File: src/rtl/cla_multiword_sequencer.sv
// cla_multiword_sequencer
//   Runs a WIDTH-bit add/subtract through one shared 4-bit combinational CLA
//   slice, one nibble per cycle, LSB first. Each nibble's carry-out is held in
//   a register and fed back as the next nibble's carry-in.
//
//   state | meaning
//   ------+------------------------------------------------------------
//   IDLE  | ready for a request; slice inputs held at 0
//   RUN   | nibble idx is driven to the slice and captured at each edge
//   DONE  | response valid; waits for rsp_ready
//
// Ports
//   clk, rst                  clock, synchronous active-high reset
//   req_valid/req_ready       request handshake
//   req_A, req_B              operands (WIDTH bits)
//   req_Cin, req_control      carry into nibble 0, 0 = add / 1 = subtract
//   slc_A, slc_B, slc_Cin,    nibble operands, carry and mode to the slice
//   slc_control
//   slc_sum, slc_Cout         slice result, sampled in the same cycle
//   rsp_valid/rsp_ready       response handshake
//   rsp_sum, rsp_Cout,        full-width result, final carry, signed overflow
//   rsp_ovf
module cla_multiword_sequencer #(
  parameter int WIDTH = 16
) (
  input  logic             clk,
  input  logic             rst,
  input  logic             req_valid,
  output logic             req_ready,
  input  logic [WIDTH-1:0] req_A,
  input  logic [WIDTH-1:0] req_B,
  input  logic             req_Cin,
  input  logic             req_control,
  output logic [3:0]       slc_A,
  output logic [3:0]       slc_B,
  output logic             slc_Cin,
  output logic             slc_control,
  input  logic [3:0]       slc_sum,
  input  logic             slc_Cout,
  output logic             rsp_valid,
  input  logic             rsp_ready,
  output logic [WIDTH-1:0] rsp_sum,
  output logic             rsp_Cout,
  output logic             rsp_ovf
);

  localparam int NIBBLES = WIDTH / 4;
  localparam int IDXW    = (NIBBLES > 1) ? $clog2(NIBBLES) : 1;
  localparam logic [IDXW-1:0] LAST_IDX = IDXW'(NIBBLES - 1);

  typedef enum logic [1:0] {
    S_IDLE = 2'd0,
    S_RUN  = 2'd1,
    S_DONE = 2'd2
  } state_t;

  state_t           state;
  logic [WIDTH-1:0] a_q;
  logic [WIDTH-1:0] b_q;
  logic             ctl_q;
  logic             carry_q;
  logic [IDXW-1:0]  idx_q;
  logic [WIDTH-1:0] result_q;
  logic [WIDTH-1:0] result_next;
  logic             running;

  assign running = (state == S_RUN);

  // Slice inputs come straight from registered state; B goes out uninverted,
  // the slice applies control itself.
  assign slc_A       = running ? a_q[{idx_q, 2'b00} +: 4] : 4'd0;
  assign slc_B       = running ? b_q[{idx_q, 2'b00} +: 4] : 4'd0;
  assign slc_Cin     = running & carry_q;
  assign slc_control = running & ctl_q;

  // Gated by rst so nothing is accepted while reset is held.
  assign req_ready = (state == S_IDLE) && !rst;

  // Result with the current nibble merged in; lets the final edge load the
  // response directly without waiting for result_q to settle.
  always_comb begin
    result_next = result_q;
    result_next[{idx_q, 2'b00} +: 4] = slc_sum;
  end

  always_ff @(posedge clk) begin
    if (rst) begin
      state     <= S_IDLE;
      a_q       <= '0;
      b_q       <= '0;
      ctl_q     <= 1'b0;
      carry_q   <= 1'b0;
      idx_q     <= '0;
      result_q  <= '0;
      rsp_valid <= 1'b0;
      rsp_sum   <= '0;
      rsp_Cout  <= 1'b0;
      rsp_ovf   <= 1'b0;
    end else begin
      case (state)
        S_IDLE: begin
          if (req_valid) begin
            a_q     <= req_A;
            b_q     <= req_B;
            ctl_q   <= req_control;
            carry_q <= req_Cin;
            idx_q   <= '0;
            state   <= S_RUN;
          end
        end
        S_RUN: begin
          result_q <= result_next;
          carry_q  <= slc_Cout;
          if (idx_q == LAST_IDX) begin
            state     <= S_DONE;
            rsp_valid <= 1'b1;
            rsp_sum   <= result_next;
            rsp_Cout  <= slc_Cout;
            // Overflow: operand signs agree (B as the slice sees it) and the
            // result sign differs.
            rsp_ovf   <= (a_q[WIDTH-1] == (b_q[WIDTH-1] ^ ctl_q)) &&
                         (slc_sum[3] != a_q[WIDTH-1]);
          end else begin
            idx_q <= idx_q + IDXW'(1);
          end
        end
        S_DONE: begin
          if (rsp_ready) begin
            rsp_valid <= 1'b0;
            state     <= S_IDLE;
          end
        end
        default: begin
          state     <= S_IDLE;
          rsp_valid <= 1'b0;
        end
      endcase
    end
  end

endmodule

File: config.mk
export PLATFORM = asap7
export DESIGN_NAME = cla_multiword_sequencer
export DESIGN_NICKNAME = d
export VERILOG_FILES = /design/src/rtl/cla_multiword_sequencer.sv
export SDC_FILE = /design/constraint.sdc
export NUM_CORES = 1
export LEC_CHECK = 0
export ABC_CLOCK_PERIOD_IN_PS = 239
export BUFFER_PORTS_ARGS = -buffer_cell BUFx2_ASAP7_75t_R
export CAP_MARGIN = 40
export CORE_MARGIN = 1.2
export CORE_UTILIZATION = 57
export CORNER = BC
export CTS_BUF_LIST = BUFx8_ASAP7_75t_R
export CTS_CLUSTER_DIAMETER = 15
export CTS_CLUSTER_SIZE = 12
export DETAILED_ROUTE_END_ITERATION = 10
export PLACE_DENSITY = 0.95
export SETUP_SLACK_MARGIN = 5.0
export SLEW_MARGIN = 20
export SYNTH_ARGS = -nofsm -noshare
export SYNTH_HDL_FRONTEND = slang
export SYNTH_SLANG_ARGS = --single-unit
export TNS_END_PERCENT = 100
File: constraint.sdc
# times in ps, capacitances in fF
create_clock -name clk -period 239 [get_ports clk]
set_clock_uncertainty 10 [all_clocks]
set_input_delay 11.95 -clock clk [delete_from_list [all_inputs] [get_ports clk]]
set_output_delay 11.95 -clock clk [all_outputs]
set_load 5 [all_outputs]
==> results.json, run 1 <==
{
  "powerDensity_mw_per_mm2": 18300,
  "synth.cell_area_um2": 45.3,
  "syn_avg_cell_area_um2": 0.134,
  "layout-drive-gt1-share_pct": 59.8,
  "yosysWarnings": 1,
  "fin_nets": 508,
  "grt_max_degree": 35,
  "io_buffers": 72,
  "synth_top_cell_by_area": "DFFHQNx1",
  "ys_types": 25,
  "detail-route-antenna-nets": 0,
  "wl_m4_um": 120,
  "relSlewSlack_pct": 79.5,
  "vias": 3574,
  "r2r_setup_slack_ps": 44,
  "vias_per_cell": 6.69,
  "track_usage_pct": 9.54,
  "die-area_um2": 128,
  "die_w_um": 11.3,
  "slew_violations": 0,
  "grt_pass1_wl_um": 1560,
  "fillers": 302,
  "setup_viol": 0,
  "gp_congestion": 0.573,
  "wl_m2_um": 329,
  "start_util_pct": 59.2,
  "crit_type": "reg -> out",
  "clk_latency_ps": 41,
  "slowest_stage": "DFFHQNx1",
  "grt_overflow": 0,
  "min_path_type": "in -> reg",
  "coreArea_um2": 76.5,
  "cts_root_buf": "BUFx8",
  "startpoint_type": "register",
  "cts_tree": "done",
  "reg2reg_depth": 5,
  "grt_pass1_vias": 3416,
  "n_antenna_cell": 0,
  "rows": 32,
  "synth_nets": 382,
  "first_pass_iters": 6,
  "synth-main-ff-cell": "DFFHQNx1",
  "cts_sinks": 69,
  "ys_seq_elements": 69,
  "critPathArrivalTime_ps": 207,
  "synthToLayoutAreaGrowth_pct": 27.1,
  "tns_ps": 0,
  "htree_levels": 3,
  "clock_path_buffers": 2,
  "period_share_pct": 95.8,
  "utilization_pct": 75.3,
  "fmax_mhz": 4370,
  "drc": 0,
  "ios": 73,
  "p_leak_nw": 38.0,
  "drt-total-wl_um": 985,
  "status": "complete, no violations",
  "cp.required_ps": 217,
  "vdd_drop_max_uv": 5840,
  "clk_pin_slew_ps": 14,
  "syn_inst": 339,
  "maxCapViolCount": 0,
  "rsz0062_at_grt": "false",
  "worstPathMaxFanout": 34,
  "netlist.area_leader.share_pct": 44.4,
  "yosysSeqAreaShare_pct": 44.4,
  "worst_hold_path.num_cells": 3,
  "slowest_delay_ps": 47,
  "hpwl_um": 617,
  "path_cells": "BUFx4f -> NAND2x1 -> OA211x2 -> OA21x2 -> BUFx2",
  "worst_pin_slew_ps": 65.7,
  "cts_made_buffers": 9,
  "dr.first_iter.drc_count": 137,
  "fin_hold_ws_ps": 0.416,
  "top_layer_used": "M5",
  "fin_crit_ps": 229,
  "hold_viol_final": 0,
  "end_kind": "output port",
  "async_reset_ff_share_pct": 0,
  "die_h_um": 11.3,
  "synth_area_leaders": "DFFHQNx1 44%, OA211x2 20%, NAND2x1 12%, INVx1 3.8%, OR2x2 3.5%",
  "wl_m3_um": 498,
  "wl_per_cell_um": 1.84
}
==> synthesized netlist by cell type, types with 2 or more instances <==
cell type  count
NOR2x1         4
BUFx6f         7
OA211x2       76
BUFx2         21
INVx1         39
OA21x2        15
INVx2          3
DFFHQNx1      69
AND3x1         5
OR2x2         18
AOI21x1        4
OR4x2          3
NAND2x1       62
AOI211x1       2
==> layout make-up <==
| cell class | count | area [um^2] | share of cell area [%] |
|---|---|---|---|
| Multi-Input combinational cell | 198 | 20.6 | 35.7 |
| Sequential cell | 69 | 20.1 | 34.9 |
| Timing Repair Buffer | 144 | 10.7 | 18.6 |
| Clock inverter | 6 | 0.569 | 0.987 |
| Clock buffer | 10 | 1.75 | 3.04 |
| Inverter | 43 | 1.98 | 3.44 |
| Tap cell | 64 | 1.87 | 3.24 |
==> logic make-up after synthesis <==
family	synth area share (%)
flip-flops	44.4
XOR/XNOR	0.354
AND/OR/NAND/NOR	20.0
AO/OA/AOI/OAI	25.0
buffers and inverters	10.2
==> stage by stage <==
stage                     power [W]  setup slack (ps)  cell area, um^2  std cells
final                       0.00105              10.1             57.6        534
after global placement     0.000644              43.8             50.7        456
after floorplan            0.000618              65.2             45.3        339
after CTS                   0.00105              9.57             57.6        534
after global routing        0.00107              6.36             57.6        534
after detailed placement   0.000646              40.8             50.7        456
==> state kept, by name (all words and copies together) (netlist names) <==
register and count:
a_q 16, rsp_ovf 1, ctl_q 1, state 2, b_q 16, rsp_valid 1, result_q 12, rsp_sum 16
carry_q 1, rsp_Cout 1, idx_q 2
==> path summary, 6_finish.rpt <==
kind / start / endpoint
max: idx_q[1] / slc_A[0]
min: slc_sum[3] / result_q[3]
max reg2reg: state[1] / rsp_Cout
min reg2reg: rsp_ovf / rsp_ovf
==> metal layers <==
metal	vias up	GRT usage [%]
M2	1842	19.7
M5	0	3.17
M7	-	0
M4	52	3.51
M1	1395	-
M6	0	0
M3	285	19.9
==> where the power goes <==
part	switching [W]	internal (W)
sequential	0.0000181	0.000468
clock	0.000188	0.000206
combinational	0.0000786	0.0000941
total	0.000285	0.000768
==> placed cells by master, fill, tap and decap left out <==
cell	n
OR2x2	18
NAND3x1	1
INVx5	1
NAND3x2	1
INVx1	39
OR3x1	1
BUFx3	8
XNOR2x2	1
INVx2	3
NAND2x1	62
OR4x2	3
NOR2x1	4
DFFHQNx1	69
BUFx6f	1
AOI211x1	2
INVx6	2
INVx3	1
OR4x1	1
BUFx8	10
OA211x2	76
AND3x1	5
OA21x2	15
INVx4	3
AO22x1	1
AOI21x1	4
BUFx2	134
BUFx4f	1
AND4x2	1
AND2x2	1
OR3x2	1
==> critical path, delay by kind of cell, from the launching register on <==
family                 cells  cell delay [ps]
flip-flops                 1               47
buffers and inverters      2               50
AO/OA/AOI/OAI              2               38
AND/OR/NAND/NOR            1               20
==> repair_timing <==
item / 4_1_cts / 5_1_grt
setup buffers: 0 / 0
hold buffers: 62 / 0
resized for setup: 0 / 2
setup endpoints to repair: 0 / 8
hold endpoints to repair: 53 / 0
No activity file was read; power rests on OpenSTA's default activity.
==> inputs of run 2 (changes only) <==
--- a/config.mk
+++ b/config.mk
@@ -15,7 +15,7 @@
 export CTS_CLUSTER_DIAMETER = 15
 export CTS_CLUSTER_SIZE = 12
 export DETAILED_ROUTE_END_ITERATION = 10
-export PLACE_DENSITY = 0.95
+export PLACE_DENSITY = 0.8
 export SETUP_SLACK_MARGIN = 5.0
 export SLEW_MARGIN = 20
 export SYNTH_ARGS = -nofsm -noshare
==> run 2 against run 1 <==
Via count decreased by 2.1%. Cell area up 0.33%. Power shrank 0.38%. Hold slack lost 0.31 ps.
==> results.json, run 2 (synthesis results as in run 1) <==
{
  "fmax_mhz": 4680,
  "die_w_um": 11.3,
  "n_antenna_cell": 0,
  "slew_violations": 0,
  "ios": 73,
  "critPathArrivalTime_ps": 192,
  "cts_sinks": 69,
  "fin_hold_ws_ps": 0.101,
  "path_cells": "INVx2 -> AND2x2 -> OA21x2 -> BUFx2",
  "worst_hold_path.num_cells": 3,
  "crit_type": "reg -> out",
  "final_common_cell": "BUFx2",
  "drt-total-wl_um": 893,
  "synthToLayoutAreaGrowth_pct": 27.5,
  "first_pass_iters": 2,
  "relSlewSlack_pct": 80.8,
  "drc": 0,
  "grt_busiest_layer": "M2",
  "start_util_pct": 59.2,
  "cts_setup_buffers": 0,
  "reg2reg_depth": 4,
  "wl_per_cell_um": 1.67,
  "grt_pass1_vias": 3319,
  "hold_viol_final": 0,
  "worst_pin_slew_ps": 61.3,
  "htree_levels": 3,
  "status": "complete, no violations",
  "p_leak_nw": 38.2,
  "min_path_type": "in -> reg",
  "clk_pin_slew_ps": 11,
  "worstPathMaxFanout": 11,
  "grt_pass1_wl_um": 1460,
  "cts_tree": "done",
  "cts_made_buffers": 9,
  "hpwl_um": 586,
  "path_buf_inv": 2,
  "maxCapViolCount": 0,
  "track_usage_pct": 8.74,
  "hold-path-endpoint": "a_q[15]",
  "hold_path_startpoint": "req_A[15]",
  "end_kind": "output port",
  "fin_crit_ps": 214,
  "r2r_setup_slack_ps": 47,
  "tns_ps": 0,
  "setup_viol": 0,
  "rsz0062_at_grt": "false",
  "r2r_end": "idx_q[1]",
  "gp_congestion": 0.538,
  "layout-drive-gt1-share_pct": 59.9,
  "slowest_delay_ps": 60,
  "vdd_drop_max_uv": 6280,
  "grt_util_m3_pct": 16.5,
  "die_h_um": 11.3,
  "coreArea_um2": 76.5,
  "rows": 32,
  "clk_latency_ps": 39,
  "io_buffers": 72,
  "cts_root_buf": "BUFx8",
  "detail-route-antenna-nets": 0,
  "gr-usage-m4_pct": 3.26,
  "vias_per_cell": 6.54,
  "fin_nets": 509,
  "crit_family": "flip-flops",
  "reg2reg_from": "state[0]",
  "powerDensity_mw_per_mm2": 18100,
  "period_share_pct": 89.4,
  "gr-usage-m2_pct": 19.5,
  "reg.largest.list": "a_q: 16 flops, b_q: 16 flops, rsp_sum: 16 flops",
  "grt_overflow": 0,
  "dr.first_iter.drc_count": 90,
  "grt_max_degree": 30,
  "die-area_um2": 128,
  "slowest_stage": "DFFHQNx1",
  "vias": 3499,
  "cp.required_ps": 217,
  "clock_path_buffers": 2,
  "startpoint_type": "register",
  "mostFrequentLayoutCells": "135 x BUFx2, 76 x OA211x2, 69 x DFFHQNx1"
}
==> run 2: changes by cell type in the layout (fill, tap and decap cells not counted), moves of 2 or more <==
cell    change
INVx2       +3
INVx4       -3
BUFx6f      +2
BUFx8       +2
INVx6       -2
==> run 2: what timing repair did <==
| item | in CTS | in global routing |
|---|---|---|
| setup endpoints to repair | 0 | 0 |
| resized for setup | 0 | 0 |
| endpoints found under the hold margin | 50 | 2 |
| hold buffers | 61 | 2 |
==> run 2: power by group <==
part	leakage, nW	switching [W]	internal, W
sequential	11.2	0.0000173	0.000469
combinational	25.0	0.0000771	0.0000950
clock	1.97	0.000159	0.000232
total	38.2	0.000254	0.000795
==> run 2: worst max-delay path by stage <==
stage / start / end / cells after the start
3_5_place_dp: state[0] / idx_q[1] / 4
2_1_floorplan: idx_q[0] / result_q[10] / 6
6_report: state[0] / slc_B[1] / 4
3_3_place_gp: state[0] / idx_q[1] / 4
5_1_grt: state[0] / slc_B[0] / 4
4_1_cts: state[0] / slc_B[3] / 4
==> run 2: final cells by class <==
type | count | area [um^2]
clock buffers | 12 | 2.10
clock inverters | 4 | 0.248
fillers | 389 | 18.7
inverters | 43 | 1.98
multi-input cells | 198 | 20.6
flip-flops and latches | 69 | 20.1
well taps | 64 | 1.87
repair buffers | 145 | 10.9
==> run 2: routing by layer <==
| layer | vias up | routed length (um) |
|---|---|---|
| M4 | 49 | 99 |
| M2 | 1827 | 339 |
| M6 | 0 | 0 |
| M7 | - | 0 |
| M5 | 0 | 47 |
| M3 | 226 | 406 |
| M1 | 1397 | - |
==> run 2: worst register-to-register path, delay by kind of cell, from the launching register on <==
kind,cells,stage delay [ps]
and+or+nand+nor,2,49
DFF,1,60
AOI/OAI and AO/OA,1,28
buffers and inverters,1,38
==> run 2: per-stage QoR <==
stage	utilization (%)	area (um^2)	instances	worst slack [ps]	power [W]
floorplan	-	45.3	339	65.2	0.000618
global placement	66.5	50.9	456	48.3	0.000645
detailed placement	66.5	50.9	456	46.1	0.000646
CTS	75.3	57.6	533	25.9	0.00105
global route	75.5	57.8	535	20.1	0.00107
finish	75.5	57.8	535	25.4	0.00105
==> inputs of run 3 (changes only) <==
--- a/config.mk
+++ b/config.mk
@@ -5,17 +5,19 @@
 export SDC_FILE = /design/constraint.sdc
 export NUM_CORES = 1
 export LEC_CHECK = 0
-export ABC_CLOCK_PERIOD_IN_PS = 239
+export ABC_CLOCK_PERIOD_IN_PS = 225
 export BUFFER_PORTS_ARGS = -buffer_cell BUFx2_ASAP7_75t_R
 export CAP_MARGIN = 40
+export CELL_PAD_IN_SITES_DETAIL_PLACEMENT = 1
+export CELL_PAD_IN_SITES_GLOBAL_PLACEMENT = 1
 export CORE_MARGIN = 1.2
-export CORE_UTILIZATION = 57
+export CORE_UTILIZATION = 45
 export CORNER = BC
 export CTS_BUF_LIST = BUFx8_ASAP7_75t_R
 export CTS_CLUSTER_DIAMETER = 15
 export CTS_CLUSTER_SIZE = 12
 export DETAILED_ROUTE_END_ITERATION = 10
-export PLACE_DENSITY = 0.8
+export PLACE_DENSITY = 0.95
 export SETUP_SLACK_MARGIN = 5.0
 export SLEW_MARGIN = 20
 export SYNTH_ARGS = -nofsm -noshare
==> constraint.sdc (replaced) <==
# times in ps, capacitances in fF
create_clock -name clk -period 225 [get_ports clk]
set_clock_uncertainty 10 [all_clocks]
set_input_delay 11.25 -clock clk [delete_from_list [all_inputs] [get_ports clk]]
set_output_delay 11.25 -clock clk [all_outputs]
set_load 5 [all_outputs]
==> run 3 against run 2 <==
Cell area rose by 1.3%. Non-clock buffer count rose by 5. Clock-buffer cell count did not move. Sequential share of layout area fell by 0.41 points. Die area rose by 21%. Power rose by 7.2%.
==> results.json, run 3 (synthesis results as in run 1) <==
{
  "die-area_um2": 155,
  "rsz0062_at_grt": "false",
  "synthToLayoutAreaGrowth_pct": 29.1,
  "fin_hold_ws_ps": 2.72,
  "cp.required_ps": 204,
  "clk_pin_slew_ps": 12,
  "hold_viol_final": 0,
  "critPathArrivalTime_ps": 194,
  "min_path_type": "in -> reg",
  "start_util_pct": 46.7,
  "fin_crit_ps": 216,
  "grt_pass1_vias": 3634,
  "reg2reg_from": "state[1]",
  "p_clk_share_pct": 36.8,
  "coreArea_um2": 97.1,
  "ios": 73,
  "die_h_um": 12.4,
  "reg.largest.list": "a_q: 16 flops, b_q: 16 flops, rsp_sum: 16 flops",
  "htree_levels": 3,
  "final_common_cell": "BUFx2",
  "maxCapViolCount": 0,
  "cts_root_buf": "BUFx8",
  "worst_pin_slew_ps": 76.4,
  "clk_latency_ps": 40,
  "powerDensity_mw_per_mm2": 19200,
  "slowest_delay_ps": 51,
  "internal_power_w": 0.000845,
  "setup.worst_path.start": "idx_q[1]",
  "sw_frac_of_total_pct": 24.9,
  "die_w_um": 12.4,
  "vias": 3699,
  "end_kind": "output port",
  "mostFrequentLayoutCells": "135 x BUFx2, 76 x OA211x2, 68 x DFFHQNx1",
  "slowest_stage": "DFFHQNx2",
  "detail-route-antenna-nets": 0,
  "drt-total-wl_um": 1250,
  "wl_m2_um": 429,
  "pwr-share-comb_pct": 17.2,
  "p_leak_nw": 39.1,
  "grt_overflow": 0,
  "grt_max_degree": 37,
  "period_share_pct": 95.8,
  "clock_path_buffers": 2,
  "tns_ps": 0,
  "track_usage_pct": 9.76,
  "setup_viol": 0,
  "wl_per_cell_um": 2.28,
  "startpoint_type": "register",
  "gp_congestion": 0.547,
  "cts_tree": "done",
  "sequentialPowerShare_pct": 46.0,
  "status": "complete, no violations",
  "slew_violations": 0,
  "p_switching_w": 0.000280,
  "fin_nets": 514,
  "dr.first_iter.drc_count": 80,
  "layout-drive-gt1-share_pct": 60.0,
  "hold_path_startpoint": "req_valid",
  "n_antenna_cell": 0,
  "crit_type": "reg -> out",
  "vdd_drop_max_uv": 7440,
  "rows": 36,
  "cts_sinks": 69,
  "drc": 0,
  "fillers": 724,
  "hpwl_um": 688,
  "relSlewSlack_pct": 76.1,
  "grt_pass1_wl_um": 1890,
  "path_cells": "BUFx4 -> NAND2x1 -> OA211x2 -> OA21x2 -> BUFx2",
  "vias_per_cell": 6.76,
  "worstPathMaxFanout": 9,
  "wl_m4_um": 112,
  "cts_made_buffers": 9,
  "fmax_mhz": 4640,
  "io_buffers": 72,
  "wl_m3_um": 652,
  "first_pass_iters": 4
}
run 3: path summary, 6_finish.rpt:
check                           slack (ps)  cells after the start  endpoint
worst max-delay path                     9                      5  slc_A[2]
worst min-delay path                     3                      4   carry_q
worst max register to register          25                      4   a_q[12]
worst min register to register          31                      1   rsp_ovf
run 3: per-stage QoR:
stage | total power [W] | setup slack (ps) | cell area, um^2 | util [%] | std cells
after floorplan | 0.000656 | 51.2 | 45.3 | - | 339
after global placement | 0.000687 | 30.8 | 51.3 | 52.8 | 466
after detailed placement | 0.000691 | 28.4 | 51.3 | 52.8 | 466
after CTS | 0.00111 | 10.1 | 58.1 | 59.8 | 543
after global routing | 0.00115 | 5.33 | 58.5 | 60.3 | 547
final | 0.00112 | 9.39 | 58.5 | 60.3 | 547
run 3: timing repair:
| action | in CTS | in global routing |
|---|---|---|
| setup endpoints to repair | 8 | 8 |
| setup buffers | 0 | 1 |
| gates cloned | 0 | 2 |
| gates resized for setup | 4 | 2 |
| endpoints found under the hold margin | 53 | 1 |
| hold buffers | 62 | 1 |
run 3: final cells by class:
cell class              instances  area (um^2)  area share [%]
multi-input cells             198         20.6            35.2
inverters                      43         1.98            3.39
well taps                      72         2.10            3.59
clock inverters                 3        0.146           0.249
clock buffers                  12         2.10            3.59
repair buffers                150         11.5            19.6
flip-flops and latches         69         20.1            34.4
run 3: metal layers:
metal  up-vias  share of wire, %  GRT usage, %
M1        1406                 -             -
M2        1990                34          20.1
M3         242                52          21.3
M4          59               9.0          3.01
M5           2               4.3          2.89
M6           0                 0             0
M7           -                 0             0
run 3: power groups by stage:
| stage | registers [W] | clock network (W) | logic [W] |
|---|---|---|---|
| 5_1_grt | 0.000518 | 0.000429 | 0.000200 |
| 2_1_floorplan | 0.000527 | 0 | 0.000130 |
| 3_3_place_gp | 0.000529 | 0 | 0.000159 |
| 3_5_place_dp | 0.000529 | 0 | 0.000162 |
| 6_report | 0.000517 | 0.000414 | 0.000194 |
| 4_1_cts | 0.000516 | 0.000409 | 0.000186 |
run 3: worst max-delay path, delay by kind of cell, from the launching register on:
| kind | cells | cell delay (ps) |
|---|---|---|
| flip-flops | 1 | 51 |
| AND/OR/NAND/NOR | 1 | 13 |
| AO/OA/AOI/OAI | 2 | 37 |
| buffers and inverters | 2 | 51 |
